**config.mk**
```make
export PLATFORM = asap7
export DESIGN_NAME = serial_subtractor
export DESIGN_NICKNAME = d
export VERILOG_FILES = /design/src/rtl/arith_pkg.sv /design/src/rtl/fullsub.sv /design/src/rtl/serial_subtractor.sv
export SDC_FILE = /design/constraint.sdc
export NUM_CORES = 1
export LEC_CHECK = 0
export BUFFER_PORTS_ARGS = -buffer_cell BUFx3_ASAP7_75t_R
export CAP_MARGIN = 40
export CORE_MARGIN = 1.2
export CORE_UTILIZATION = 40
export CORNER = BC
export CTS_BUF_LIST = BUFx4_ASAP7_75t_R BUFx8_ASAP7_75t_R
export DETAILED_ROUTE_END_ITERATION = 12
export PLACE_DENSITY_LB_ADDON = 0.05
export SLEW_MARGIN = 10
export SYNTH_ARGS = -nofsm -noshare
export SYNTH_HDL_FRONTEND = slang
export SYNTH_SLANG_ARGS = --single-unit
```
**constraint.sdc**
```tcl
# times in ps, capacitances in fF
create_clock -name clk -period 280 [get_ports clk]
set_input_delay 42 -clock clk [delete_from_list [all_inputs] [get_ports clk]]
set_output_delay 42 -clock clk [all_outputs]
set_load 10 [all_outputs]
```
**src/rtl/arith_pkg.sv**
```systemverilog
// Shared types and limits for the bit-serial arithmetic blocks.
package arith_pkg;

  // Largest operand width the serial datapath is sized for.
  localparam int WIDTH_MAX = 32;

  // Controller states for the serial subtractor.
  typedef enum logic [1:0] {
    IDLE = 2'd0,
    RUN  = 2'd1,
    DONE = 2'd2
  } state_e;

endpackage

```
**src/rtl/fullsub.sv**
```systemverilog
// One-bit full subtractor cell: d = a - b - bin, with borrow out.
// Gate-level so it mirrors the half/full adder cells.
module fullsub (
  input  logic a,
  input  logic b,
  input  logic bin,
  output logic d,
  output logic bout
);

  logic axb;
  logic na;
  logic nxb;
  logic t_ab;
  logic t_bin;

  // Difference bit.
  xor u_x0 (axb, a, b);
  xor u_x1 (d, axb, bin);

  // Borrow: b exceeds a, or a equals b and a borrow is already pending.
  not u_n0 (na, a);
  not u_n1 (nxb, axb);
  and u_a0 (t_ab, na, b);
  and u_a1 (t_bin, nxb, bin);
  or  u_o0 (bout, t_ab, t_bin);

endmodule

```
**src/rtl/serial_subtractor.sv**
```systemverilog
// Bit-serial unsigned subtractor: D = A - B, LSB first, one bit per clock
// through a single fullsub cell, with valid/ready on both sides.
module serial_subtractor
  import arith_pkg::*;
#(
  parameter int WIDTH = 4
) (
  input  logic             clk,
  input  logic             rst_n,
  input  logic             in_valid,
  output logic             in_ready,
  input  logic [WIDTH-1:0] A,
  input  logic [WIDTH-1:0] B,
  output logic             out_valid,
  input  logic             out_ready,
  output logic [WIDTH-1:0] D,
  output logic             BO
);

  // One extra bit so WIDTH=1 still gets a legal counter.
  localparam int            CW   = $clog2(WIDTH) + 1;
  localparam logic [CW-1:0] LAST = CW'(WIDTH - 1);

  state_e           state_q, state_d;
  logic [WIDTH-1:0] a_sr_q, a_sr_d;
  logic [WIDTH-1:0] b_sr_q, b_sr_d;
  logic [WIDTH-1:0] d_sr_q, d_sr_d;
  logic             bor_q, bor_d;
  logic             bo_q, bo_d;
  logic [CW-1:0]    cnt_q, cnt_d;

  logic             fs_d;
  logic             fs_bout;

  // The single arithmetic cell, fed from the operand LSBs and running borrow.
  fullsub u_fs (
    .a    (a_sr_q[0]),
    .b    (b_sr_q[0]),
    .bin  (bor_q),
    .d    (fs_d),
    .bout (fs_bout)
  );

  // Next-state and datapath: load on accept, shift one bit per RUN cycle.
  always_comb begin
    state_d = state_q;
    a_sr_d  = a_sr_q;
    b_sr_d  = b_sr_q;
    d_sr_d  = d_sr_q;
    bor_d   = bor_q;
    bo_d    = bo_q;
    cnt_d   = cnt_q;
    case (state_q)
      IDLE: begin
        // A/B are only looked at here, so X on idle operands never leaks in.
        if (in_valid) begin
          a_sr_d  = A;
          b_sr_d  = B;
          bor_d   = 1'b0;
          cnt_d   = '0;
          state_d = RUN;
        end
      end
      RUN: begin
        // Difference bits enter at the MSB so after WIDTH shifts bit 0 is LSB.
        d_sr_d            = d_sr_q >> 1;
        d_sr_d[WIDTH-1]   = fs_d;
        a_sr_d            = a_sr_q >> 1;
        b_sr_d            = b_sr_q >> 1;
        bor_d             = fs_bout;
        cnt_d             = cnt_q + CW'(1);
        if (cnt_q == LAST) begin
          bo_d    = fs_bout;
          state_d = DONE;
        end
      end
      DONE: begin
        // Result held until the consumer takes it; no new accept this cycle.
        if (out_ready) state_d = IDLE;
      end
      default: state_d = IDLE;
    endcase
  end

  // State and datapath registers; reset aborts any operation in flight.
  always_ff @(posedge clk or negedge rst_n) begin
    if (!rst_n) begin
      state_q <= IDLE;
      a_sr_q  <= '0;
      b_sr_q  <= '0;
      d_sr_q  <= '0;
      bor_q   <= 1'b0;
      bo_q    <= 1'b0;
      cnt_q   <= '0;
    end else begin
      state_q <= state_d;
      a_sr_q  <= a_sr_d;
      b_sr_q  <= b_sr_d;
      d_sr_q  <= d_sr_d;
      bor_q   <= bor_d;
      bo_q    <= bo_d;
      cnt_q   <= cnt_d;
    end
  end

  assign in_ready  = (state_q == IDLE);
  assign out_valid = (state_q == DONE);
  assign D         = d_sr_q;
  assign BO        = bo_q;

endmodule

```
Word level (Yosys, flattened, before mapping). Cells that the tools add are included.

$add $sub $neg: 1. Eq/ne operators: 6. Mux-type cells: 12. Bitwise gates (word level): 7. Reductions and logical operators: 5.

Operators with widths (number): one-hot mux 4 bit (2 select lines) (2); two-way mux 4 bit (2); two-way mux 2 bit (3); one-hot mux 2 bit (3 select lines) (1); one-hot mux 3 bit (2 select lines) (1); != test 2 bit, second input constant (2); AND reduction 2 bit (2); adder 3 x 1 -> 3 bit, second input constant (1); == test 3 x 2 -> 1 bit, second input constant (1); two-way mux 3 bit (1); AND reduction 3 bit (1); AND 1 bit (2); == test 2 x 1 -> 1 bit, second input constant (1); == test 2 bit, second input constant (1); logical NOT 2 bit (1); != test 2 x 1 -> 1 bit, second input constant (1); inverter 1 bit (2); one-hot mux 1 bit (2 select lines) (1); nonzero test 2 bit (1); bitwise XOR 1 bit (2); two-way mux 1 bit (1); OR 1 bit (1).

Register bits: 19. Bits of input ports: 12. Output and inout bits: 7. Logic and storage cells: 38.

Logic depth before layout (Yosys ltp). Gate-level depths: netlist (run 1).

Word-level depth: 5. Depth in mapped cells: 6. Depth with buffers taken out: 4.

Hierarchy. From an unflattened synthesis (run 1), not the netlist that was laid out.

Cells, all modules: 103. Area, all modules: 14.624 um^2.

Modules (own cells, without submodules): serial_subtractor (times used 1, cells an instance 100, area an instance 14.274 um^2, sequential area each 7.203 um^2); fullsub (times used 1, cells an instance 3, area an instance 0.350 um^2, sequential area each 0.000 um^2).

Least setup slack after synthesis (run 1). OpenSTA, ideal clock, no wires.

Path kind: reg2out. Start: reg state_q[0]. End: out in_ready. Arrival time: 108.7 ps. Data required time: 238.0 ps. Slack: 129.3 ps. Stages on the path, launching flop included: 3. Cells stage by stage: DFFASRHQNx1 > BUFx2 > AND2x2.

Longest elaborated chain between the ends: 1.

RTL lines: start: declaration (RTL line serial_subtractor.sv:24) `state_e state_q, state_d;`; start signal: assignment (RTL line serial_subtractor.sv:96) `state_q <= state_d;`; logical NOT 2 bit (RTL line serial_subtractor.sv:106) `assign in_ready = (state_q == IDLE);`; end: declaration (RTL line serial_subtractor.sv:11) `output logic in_ready,`.

No other way between the ends.

Final worst setup path (run 1).
Start: reg state_q[1]. End: out out_valid.

Longest elaborated chain between the ends: 1.

RTL lines: == test 2 bit (RTL line serial_subtractor.sv:107) `assign out_valid = (state_q == DONE);`; end: declaration (RTL line serial_subtractor.sv:14) `output logic out_valid,`.

No other way between the ends.

==> key figures, run 1 <==
GRT
  • Global route total overflow: 0
  • Total global routing track utilization: 5.043%
  • Global-route wire length before repair: 439 um
  • Number of global-route vias before repair: 992
  • Largest net degree at the start of global routing: 20

Run status
  • Result of the run: finished clean

Worst setup path
  • Data arrival time at the worst-slack endpoint: 176 ps
  • Crit path required time: 238 ps
  • Kind of critical path: reg -> out
  • Setup slack, reg-to-reg: 91 ps
  • Biggest fanout along the worst timing path: 11
  • Kind of end point of the critical path: output pin
  • Depth of the worst register-to-register path: 4
  • Endpoint of the lowest-slack register-to-register path: b_sr_q[2]
  • Origin of the critical flop-to-flop path: state_q[0]
  • Setup crit start kind: flip-flop

Floorplan
  • Die boundary width: 8.349 um
  • Die span in y: 8.349 um
  • Effective utilization at floorplan: 42.42%
  • Number of I/O pins: 19
  • Placeable core region: 33.37 sq um
  • Die area: 69.71 sq um
  • Row count: 21

Clock tree
  • CTS Sinks: 19
  • Count of hold-fix buffers inserted at cts: 0
  • Source-to-sink clock delay at the later pin of the worst-skew pair: 38 ps
  • TritonCTS clock tree: done
  • PostCTS Resize Cnt: 0
  • H-Tree Depth: 1
  • Clock transition at the registers of the reported paths: 16 ps
  • Post CTS Setup Buffer Count: 0
  • Cell chosen for the clock root: BUFx4
  • Maximum root-to-sink buffer count: 2
  • Inserted Clock Buffers: 3

Route
  • Residual DRC count: 0
  • First-pass iteration count of the detailed router: 2
  • Routed wirelength normalized by instance count: 1.523 um
  • Number of DRC violations after detailed-routing iteration 0: 38
  • Vias after detailed routing: 1004
  • Wire length reported by the detailed router: 265 um
  • Number of antenna-violating nets in the routed design: 0
  • Ratio of routed vias to standard cells: 5.770

Timing
  • Worst Max-Slew Pin Slew: 81.32 ps
  • Rel. slew slack: 74.59%
  • Setup repair after global routing missed its margin: false
  • Pins Over Slew Limit: 0
  • Worst hold slack across all endpoints: 4.779 ps
  • Final Critical Period: 217.6 ps
  • Fin. Hold Viols: 0
  • Final-layout setup total negative slack: 0 ps
  • Setup clock skew after layout: 1.583 ps
  • Achievable frequency: 4.596 GHz
  • Setup Viol. Count Final: 0
  • Period utilisation layout: 77.71%

Yosys
  • Synth top area share: 50.88%
  • Yosys warnings: 1
  • Count of distinct cell types in the synthesized netlist: 25
  • Cells after synthesis: 96
  • Yosys reg bits: 19
  • Post-synthesis instance area: 14.16 sq um
  • Top cell type by total area after synthesis: DFFASRHQNx1
  • Largest cells by area after synthesis: DFFASRHQNx1 51%, INVx1 5.9%, OA21x2 5.8%
  • Per-instance average area after synthesis: 0.1475 sq um
  • Seq/Total Area, Yosys: 50.88%

Power
  • Relative contribution of the clock network to total power: 9.9%
  • Switching power share of the total: 43.28%
  • Total internal power: 0.0003780 W
  • Worst vdd ir: 16390 uV
  • Leakage power: 7.579 nW
  • Part of the power in registers: 34.3%
  • Combinational share of power: 55.8%
  • Sw power: 0.0002885 W
  • Total power density per cell area: 37900 nW/um^2

Layout
  • Net count reported at finish: 146
  • Synthesis-to-finish area growth: 24.20%
  • Total non-filler cell area in the finished layout: 17.58 sq um
  • Core Util, Final: 52.69%
  • Post-Layout Cell Count: 174
  • Commonest cells after routing, fill and taps aside: 19 x DFFASRHQNx1, 19 x TIEHIx1, 19 x INVx1
  • # diodes: 0
  • Fraction of layout cells with a size suffix above 1: 31.06%

Placement
  • Post-placement cell area: 17.18 sq um
  • Routability congestion estimate from global placement: 0.4705
  • Number of buffers inserted by port buffering: 18
  • Number of cells in the design after placement: 170
  • HPWL after detailed placement: 194.7 um

Worst hold path
  • Path class of the lowest-slack min-delay path: in -> async

Run
  • Max-cap viol count: 0
## worst max path at each step
stage                           from  cells past startpoint   endpoint
after floorplan           state_q[0]                      2   in_ready
after global placement    state_q[0]                      4  b_sr_q[2]
after detailed placement  state_q[0]                      4  b_sr_q[2]
after CTS                 state_q[1]                      3  out_valid
after global routing      state_q[1]                      3  out_valid
final                     state_q[1]                      3  out_valid
## metal layers
layer,GRT usage (%),wire length (um),up-vias,part of all wire (%)
M5,2.365,11,0,4.2
M4,1.980,22,11,8.3
M6,0,0,0,0
M1,-,-,372,-
M7,0,0,-,0
M3,9.926,128,49,48
M2,10.53,103,572,39
## through the flow
| stage | worst slack (ps) | total power (W) |
|---|---|---|
| finish | 62.41 | 0.0006665 |
| detailed placement | 96.20 | 0.0006052 |
| global route | 57.92 | 0.0006929 |
| global placement | 99.17 | 0.0006007 |
| CTS | 64.88 | 0.0006699 |
| floorplan | 129.3 | 0.0005645 |
## Yosys cell counts, drive strengths merged
library cell,number
TIEHI,1
OR3,9
AO21,3
AND4,1
OR4,1
FA,1
AO32,3
AND2,3
AO22,1
OAI22,2
INV,21
DFFASRHQN,19
AND3,2
BUF,4
AOI21,6
OAI21,1
OA211,6
NAND2,2
NOR2,2
OA21,8
## power groups by stage
stage                Clock, W  Combinational [W]  Sequential (W)
floorplan                   0           0.000352        0.000213
finish              0.0000660           0.000372        0.000229
global placement            0           0.000370        0.000231
global route        0.0000698           0.000390        0.000233
detailed placement          0           0.000373        0.000232
CTS                 0.0000673           0.000373        0.000230
## critical path: stages (launching register included)
cell         delay, ps
DFFASRHQNx1         71
INVx5               20
AND2x2              20
BUFx3               21
## registers in the layout (all words and copies together) (netlist names)
signal,count
cnt_q,3
bor_q,1
BO,1
b_sr_q,4
state_q,2
D,4
a_sr_q,4
## logic make-up after synthesis
family / after synthesis / share of synthesized area, %
AOI/OAI and AO/OA: 30 / 23.79
buffers and inverters: 25 / 11.02
adders and majority gates: 1 / 1.442
other: 1 / 0.3090
DFF: 19 / 50.88
and+or+nand+nor: 20 / 12.56
## layout make-up
type / instances / area (sq um)
clock buffers: 4 / 0.4082
fillers: 194 / 15.79
inverters: 21 / 0.9914
multi-input cells: 51 / 5.351
flip-flops and latches: 19 / 7.203
well taps: 42 / 1.225
tie cells: 19 / 0.8311
repair buffers: 18 / 1.575
No activity file was read; power rests on OpenSTA's default activity.
==> inputs of run 2 (changes only) <==
Settings changed: ABC_AREA set to 1.
Clock period 280 ps to 230 ps, I/O delays scaled along.
==> run 2 against run 1 <==
Net effect: via count grew 2.3%; sequential cell count is the same; cell area grew 14%; non-clock buffer count grew 5; hold slack gained 1.4 ps; clock power grew 10%; worst setup slack lost 46 ps; die area grew 9.1%; sequential share of layout area shrank 5.2 points; critical path depth is the same.
==> key figures, run 2 <==
Worst setup path
  • Data arrival time at the worst-slack endpoint: 179 ps
  • Setup crit start kind: flip-flop
  • Biggest fanout along the worst timing path: 9
  • Crit path required time: 196 ps
  • Kind of end point of the critical path: output pin
  • Kind of critical path: reg -> out

Yosys
  • Seq/Total Area, Yosys: 45.07%
  • Most common cell in the synthesized netlist: INVx1
  • Per-instance average area after synthesis: 0.1378 sq um
  • Yosys warnings: 1
  • Most frequently used flop master after synthesis: DFFASRHQNx1
  • Cells after synthesis: 116
  • Yosys reg bits: 19
  • Top cell type by total area after synthesis: DFFASRHQNx1
  • Async set-or-reset flop fraction in the synthesized netlist: 100.0%
  • Largest cells by area after synthesis: DFFASRHQNx1 45%, NAND2x1 9.3%, NOR2x1 8.8%
  • Count of distinct cell types in the synthesized netlist: 19
  • Synth top area share: 45.07%
  • Synth top cells by count: 23 x INVx1, 19 x DFFASRHQNx1, 17 x NAND2x1
  • Post-synthesis instance area: 15.98 sq um

Floorplan
  • Placeable core region: 37.21 sq um
  • Die boundary width: 8.720 um
  • Die span in y: 8.720 um
  • Row count: 22
  • Effective utilization at floorplan: 42.95%
  • Die area: 76.04 sq um
  • Number of I/O pins: 19

Route
  • First-pass iteration count of the detailed router: 2
  • Number of antenna-violating nets in the routed design: 0
  • Number of DRC violations after detailed-routing iteration 0: 10
  • Routed wirelength normalized by instance count: 1.292 um
  • Ratio of routed vias to standard cells: 5.084
  • Residual DRC count: 0
  • M3 wire len: 122 um
  • Wire length reported by the detailed router: 261 um
  • M4 layer wire length in the routed design: 19 um
  • M2 wire length: 109 um
  • Vias after detailed routing: 1027

Timing
  • Setup Viol. Count Final: 0
  • Setup clock skew after layout: 1.774 ps
  • Final WS setup: 16.30 ps
  • Rel. slew slack: 79.80%
  • Setup repair after global routing missed its margin: false
  • Worst Max-Slew Pin Slew: 64.62 ps
  • Fin. Hold Viols: 0
  • Period utilisation layout: 92.91%
  • Achievable frequency: 4.680 GHz
  • Pins Over Slew Limit: 0
  • Final Critical Period: 213.7 ps
  • Final-layout setup total negative slack: 0 ps
  • Worst hold slack across all endpoints: 6.224 ps

Layout
  • Fraction of layout cells with a size suffix above 1: 21.52%
  • Synthesis-to-finish area growth: 25.91%
  • Post-Layout Cell Count: 202
  • Commonest cells after routing, fill and taps aside: 23 x INVx1, 21 x BUFx3, 19 x DFFASRHQNx1, 19 x TIEHIx1, 17 x NAND2x1
  • # diodes: 0
  • Net count reported at finish: 172
  • Most common cell after layout, fill and taps aside: INVx1

Clock tree
  • H-Tree Depth: 1
  • Maximum root-to-sink buffer count: 2
  • Source-to-sink clock delay at the later pin of the worst-skew pair: 38 ps
  • CTS Sinks: 19
  • Clock transition at the registers of the reported paths: 17 ps
  • Post CTS Setup Buffer Count: 0
  • Inserted Clock Buffers: 3
  • Cell chosen for the clock root: BUFx4
  • TritonCTS clock tree: done

GRT
  • Global-route wire length before repair: 452 um
  • Global route total overflow: 0
  • Number of global-route vias before repair: 1059
  • Largest net degree at the start of global routing: 20
  • Total global routing track utilization: 4.619%

Power
  • Worst vdd ir: 9302 uV
  • Total power density per cell area: 42600 nW/um^2
  • Leakage power: 9.096 nW
  • Total power draw: 0.0008572 W

Worst hold path
  • Path class of the lowest-slack min-delay path: in -> reg

Placement
  • Number of cells in the design after placement: 197
  • Worst setup slack before clock tree synthesis: 59.03 ps
  • HPWL after detailed placement: 209 um
  • Routability congestion estimate from global placement: 0.4849
  • Number of buffers inserted by port buffering: 18

Run
  • Max-cap viol count: 0

Run status
  • Result of the run: finished clean
## run 2: area by class of cell
class | instances | area, sq um
Timing Repair Buffer | 23 | 2.056
Clock inverter | 1 | 0.05832
Sequential cell | 19 | 7.203
Tap cell | 44 | 1.283
Multi-Input combinational cell | 68 | 7.246
Clock buffer | 3 | 0.3062
Inverter | 25 | 1.137
Fill cell | 221 | 17.09
Tie cell | 19 | 0.8311
## run 2: logic make-up (layout without fill, tap and decap cells)
family	count (synthesis)	after routing	share of synthesized area, %
compound gates	26	26	18.16
fa+ha+maj	1	1	1.277
buf+inv	28	52	9.307
flops	19	19	45.07
other cells	1	19	0.2737
simple gates	41	41	25.91
## run 2: final timing paths
kind,from,slack [ps],cells past startpoint,to
hold / removal,A[3],6,3,a_sr_q[3]
min in group asynchronous,rst_n,9,2,a_sr_q[1]
setup reg to reg,state_q[0],61,5,BO
setup / recovery,state_q[0],16,3,out_valid
hold reg to reg,a_sr_q[3],41,1,a_sr_q[3]
max in group asynchronous,rst_n,211,2,state_q[1]
## run 2: critical path, stage by stage, from the launching register on
cell         delay [ps]
DFFASRHQNx1          61
INVx2                34
NOR2x1               17
BUFx3                25
## run 2: metrics by stage
step	utilization [%]	cell area [sq um]
floorplan	-	16.77
global placement	52.90	19.68
detailed placement	52.90	19.68
CTS	54.08	20.12
global route	54.08	20.12
finish	54.08	20.12
## run 2: metal layers
metal / global-route usage [%] / part of all wire [%] / up-vias
M1: - / - / 415
M5: 1.662 / 3.8 / 0
M6: 0 / 0 / 0
M4: 1.810 / 7.3 / 13
M2: 10.34 / 42 / 554
M7: 0 / 0 / -
M3: 8.789 / 47 / 45
## run 2: power breakdown
group | leakage, nW | internal, W | switching (W)
sequential | 2.18 | 0.000209 | 0.0000567
combinational | 6.65 | 0.000190 | 0.000328
clock | 0.261 | 0.0000328 | 0.0000400
## run 2: repair_timing
item / CTS / global route
resized for setup: 0 / 0
hold endpoints to repair: 19 / 0
hold buffers: 1 / 0
==> inputs of run 3 (changes only) <==
Settings changed: CORE_UTILIZATION 40 to 35, GPL_ROUTABILITY_DRIVEN set to 0.
==> run 3 against run 2 <==
Net effect: global-route usage fell by 0.34 points; sequential share of layout area decreased by 0.13 points; clock power is 10% higher; first-iteration DRC count rose by 30%; maximum frequency up 1.5%; non-clock buffer count is 1 lower; core utilization decreased by 7.5 points; sequential cell count unchanged; register-to-register slack is essentially flat; hold slack got worse by 0.11 ps; combinational power increased by 0.8%; critical path type unchanged.
==> key figures, run 3 (synthesis gave the netlist of run 2 again) <==
Layout
  • Fraction of layout cells with a size suffix above 1: 21.02%
  • Most common cell after layout, fill and taps aside: INVx1
  • Synthesis-to-finish area growth: 26.37%
  • Total non-filler cell area in the finished layout: 20.19 sq um
  • # diodes: 0
  • Net count reported at finish: 171
  • Commonest cells after routing, fill and taps aside: 23 x INVx1, 20 x BUFx3, 19 x DFFASRHQNx1, 19 x TIEHIx1, 17 x NAND2x1
  • Fill count: 255

Worst setup path
  • Longest individual stage delay on the worst path: 59 ps
  • Kind of critical path: reg -> out
  • Setup crit start kind: flip-flop
  • Critical Path Slowest Stage Cell: DFFASRHQNx1
  • Biggest fanout along the worst timing path: 9
  • Kind of end point of the critical path: output pin
  • Crit path required time: 196 ps
  • Ordered list of cells on the worst path: INVx2 > NOR2x1 > BUFx3
  • Data arrival time at the worst-slack endpoint: 176 ps

Route
  • Number of DRC violations after detailed-routing iteration 0: 13
  • Residual DRC count: 0
  • Routed wirelength normalized by instance count: 1.322 um
  • M2 wire length: 122 um
  • First-pass iteration count of the detailed router: 3
  • Ratio of routed vias to standard cells: 4.878
  • M4 layer wire length in the routed design: 13 um
  • Vias after detailed routing: 1000
  • Wire length reported by the detailed router: 271 um
  • Number of antenna-violating nets in the routed design: 0
  • M3 wire len: 125 um

Run
  • Max-cap viol count: 0

Timing
  • Achievable frequency: 4.748 GHz
  • Fin. Hold Viols: 0
  • Rel. slew slack: 78.25%
  • Pins Over Slew Limit: 0
  • Final-layout setup total negative slack: 0 ps
  • Period utilisation layout: 91.57%
  • Final Critical Period: 210.6 ps
  • Setup Viol. Count Final: 0
  • Setup repair after global routing missed its margin: false
  • Worst Max-Slew Pin Slew: 69.59 ps
  • Setup clock skew after layout: 1.849 ps

Clock tree
  • Inserted Clock Buffers: 3
  • Cell chosen for the clock root: BUFx4
  • PostCTS Resize Cnt: 0
  • Maximum root-to-sink buffer count: 2
  • Source-to-sink clock delay at the later pin of the worst-skew pair: 38 ps
  • TritonCTS clock tree: done
  • Clock transition at the registers of the reported paths: 16 ps
  • H-Tree Depth: 1
  • CTS Sinks: 19

Floorplan
  • Effective utilization at floorplan: 36.83%
  • Die span in y: 9.156 um
  • Die area: 83.83 sq um
  • Die boundary width: 9.156 um
  • Placeable core region: 43.39 sq um
  • Number of I/O pins: 19
  • Row count: 24

Placement
  • Number of buffers inserted by port buffering: 18
  • HPWL after detailed placement: 212 um
  • Post-placement cell area: 19.71 sq um

GRT
  • Number of global-route vias before repair: 1013
  • Global route total overflow: 0
  • Total global routing track utilization: 4.277%
  • Global-route wire length before repair: 467 um
  • Largest net degree at the start of global routing: 20

Power
  • Total power density per cell area: 42630 nW/um^2
  • Leakage power: 9.054 nW
  • Worst vdd ir: 5839 uV

Worst hold path
  • Path class of the lowest-slack min-delay path: in -> reg

Run status
  • Result of the run: finished clean
==> run 3: cell count changes in the layout (fill, tap and decap cells not counted), sizes merged <==
| cell | before | now |
|---|---|---|
| INV | 26 | 25 |
==> run 3: layout make-up <==
| cell class | instances | area, sq um | area share, % |
|---|---|---|---|
| Inverter | 25 | 1.137 | 5.632 |
| Multi-Input combinational cell | 68 | 7.246 | 35.88 |
| Timing Repair Buffer | 22 | 1.968 | 9.747 |
| Sequential cell | 19 | 7.203 | 35.67 |
| Tie cell | 19 | 0.8311 | 4.116 |
| Tap cell | 48 | 1.400 | 6.931 |
| Clock buffer | 4 | 0.4082 | 2.022 |
==> run 3: what timing repair did <==
item / in CTS / in global routing
hold buffers: 1 / 0
endpoints found under the hold margin: 19 / 0
setup buffers: 0 / 0
endpoints found under the setup margin: 0 / 0
==> run 3: power by group <==
| group | leakage, nW | internal, W | switching [W] | total (W) |
|---|---|---|---|---|
| clock | 0.304 | 0.0000416 | 0.0000388 | 0.0000804 |
| sequential | 2.18 | 0.000209 | 0.0000493 | 0.000259 |
| combinational | 6.57 | 0.000186 | 0.000335 | 0.000522 |
| total | 9.05 | 0.000437 | 0.000424 | 0.000861 |
==> run 3: path summary, 6_finish.rpt <==
| check | start | end | slack, ps | depth (start not counted) |
|---|---|---|---|---|
| worst max register to register | state_q[0] | BO | 62 | 5 |
| worst min register to register | a_sr_q[3] | a_sr_q[3] | 40 | 1 |
| min in group asynchronous | rst_n | b_sr_q[1] | 9 | 2 |
| max in group asynchronous | rst_n | cnt_q[1] | 210 | 2 |
| worst max-delay path | state_q[0] | out_valid | 19 | 3 |
| worst min-delay path | B[3] | b_sr_q[3] | 6 | 3 |
==> run 3: routing by layer <==
layer	GRT usage (%)	up-vias	share of wire [%]
M1	-	413	-
M2	10.27	547	45
M3	7.367	27	46
M4	1.522	13	4.8
M5	1.780	0	3.7
M6	0	0	0
M7	0	-	0
==> run 3: worst max-delay path: cells and delay by family (launching register included) <==
family | cells | cell delay, ps
flops | 1 | 59
buf+inv | 2 | 59
simple gates | 1 | 18
==> run 3: per-stage QoR <==
step	setup WS, ps	std cells	hold slack (ps)	power [W]	util [%]
2_1_floorplan	69.35	134	17.60	0.0007114	-
3_3_place_gp	63.61	200	38.19	0.0007841	45.43
3_5_place_dp	60.91	200	37.97	0.0007865	45.43
4_1_cts	17.84	205	5.900	0.0008676	46.54
5_1_grt	12.83	205	5.262	0.0008989	46.54
6_report	19.39	205	6.115	0.0008609	46.54
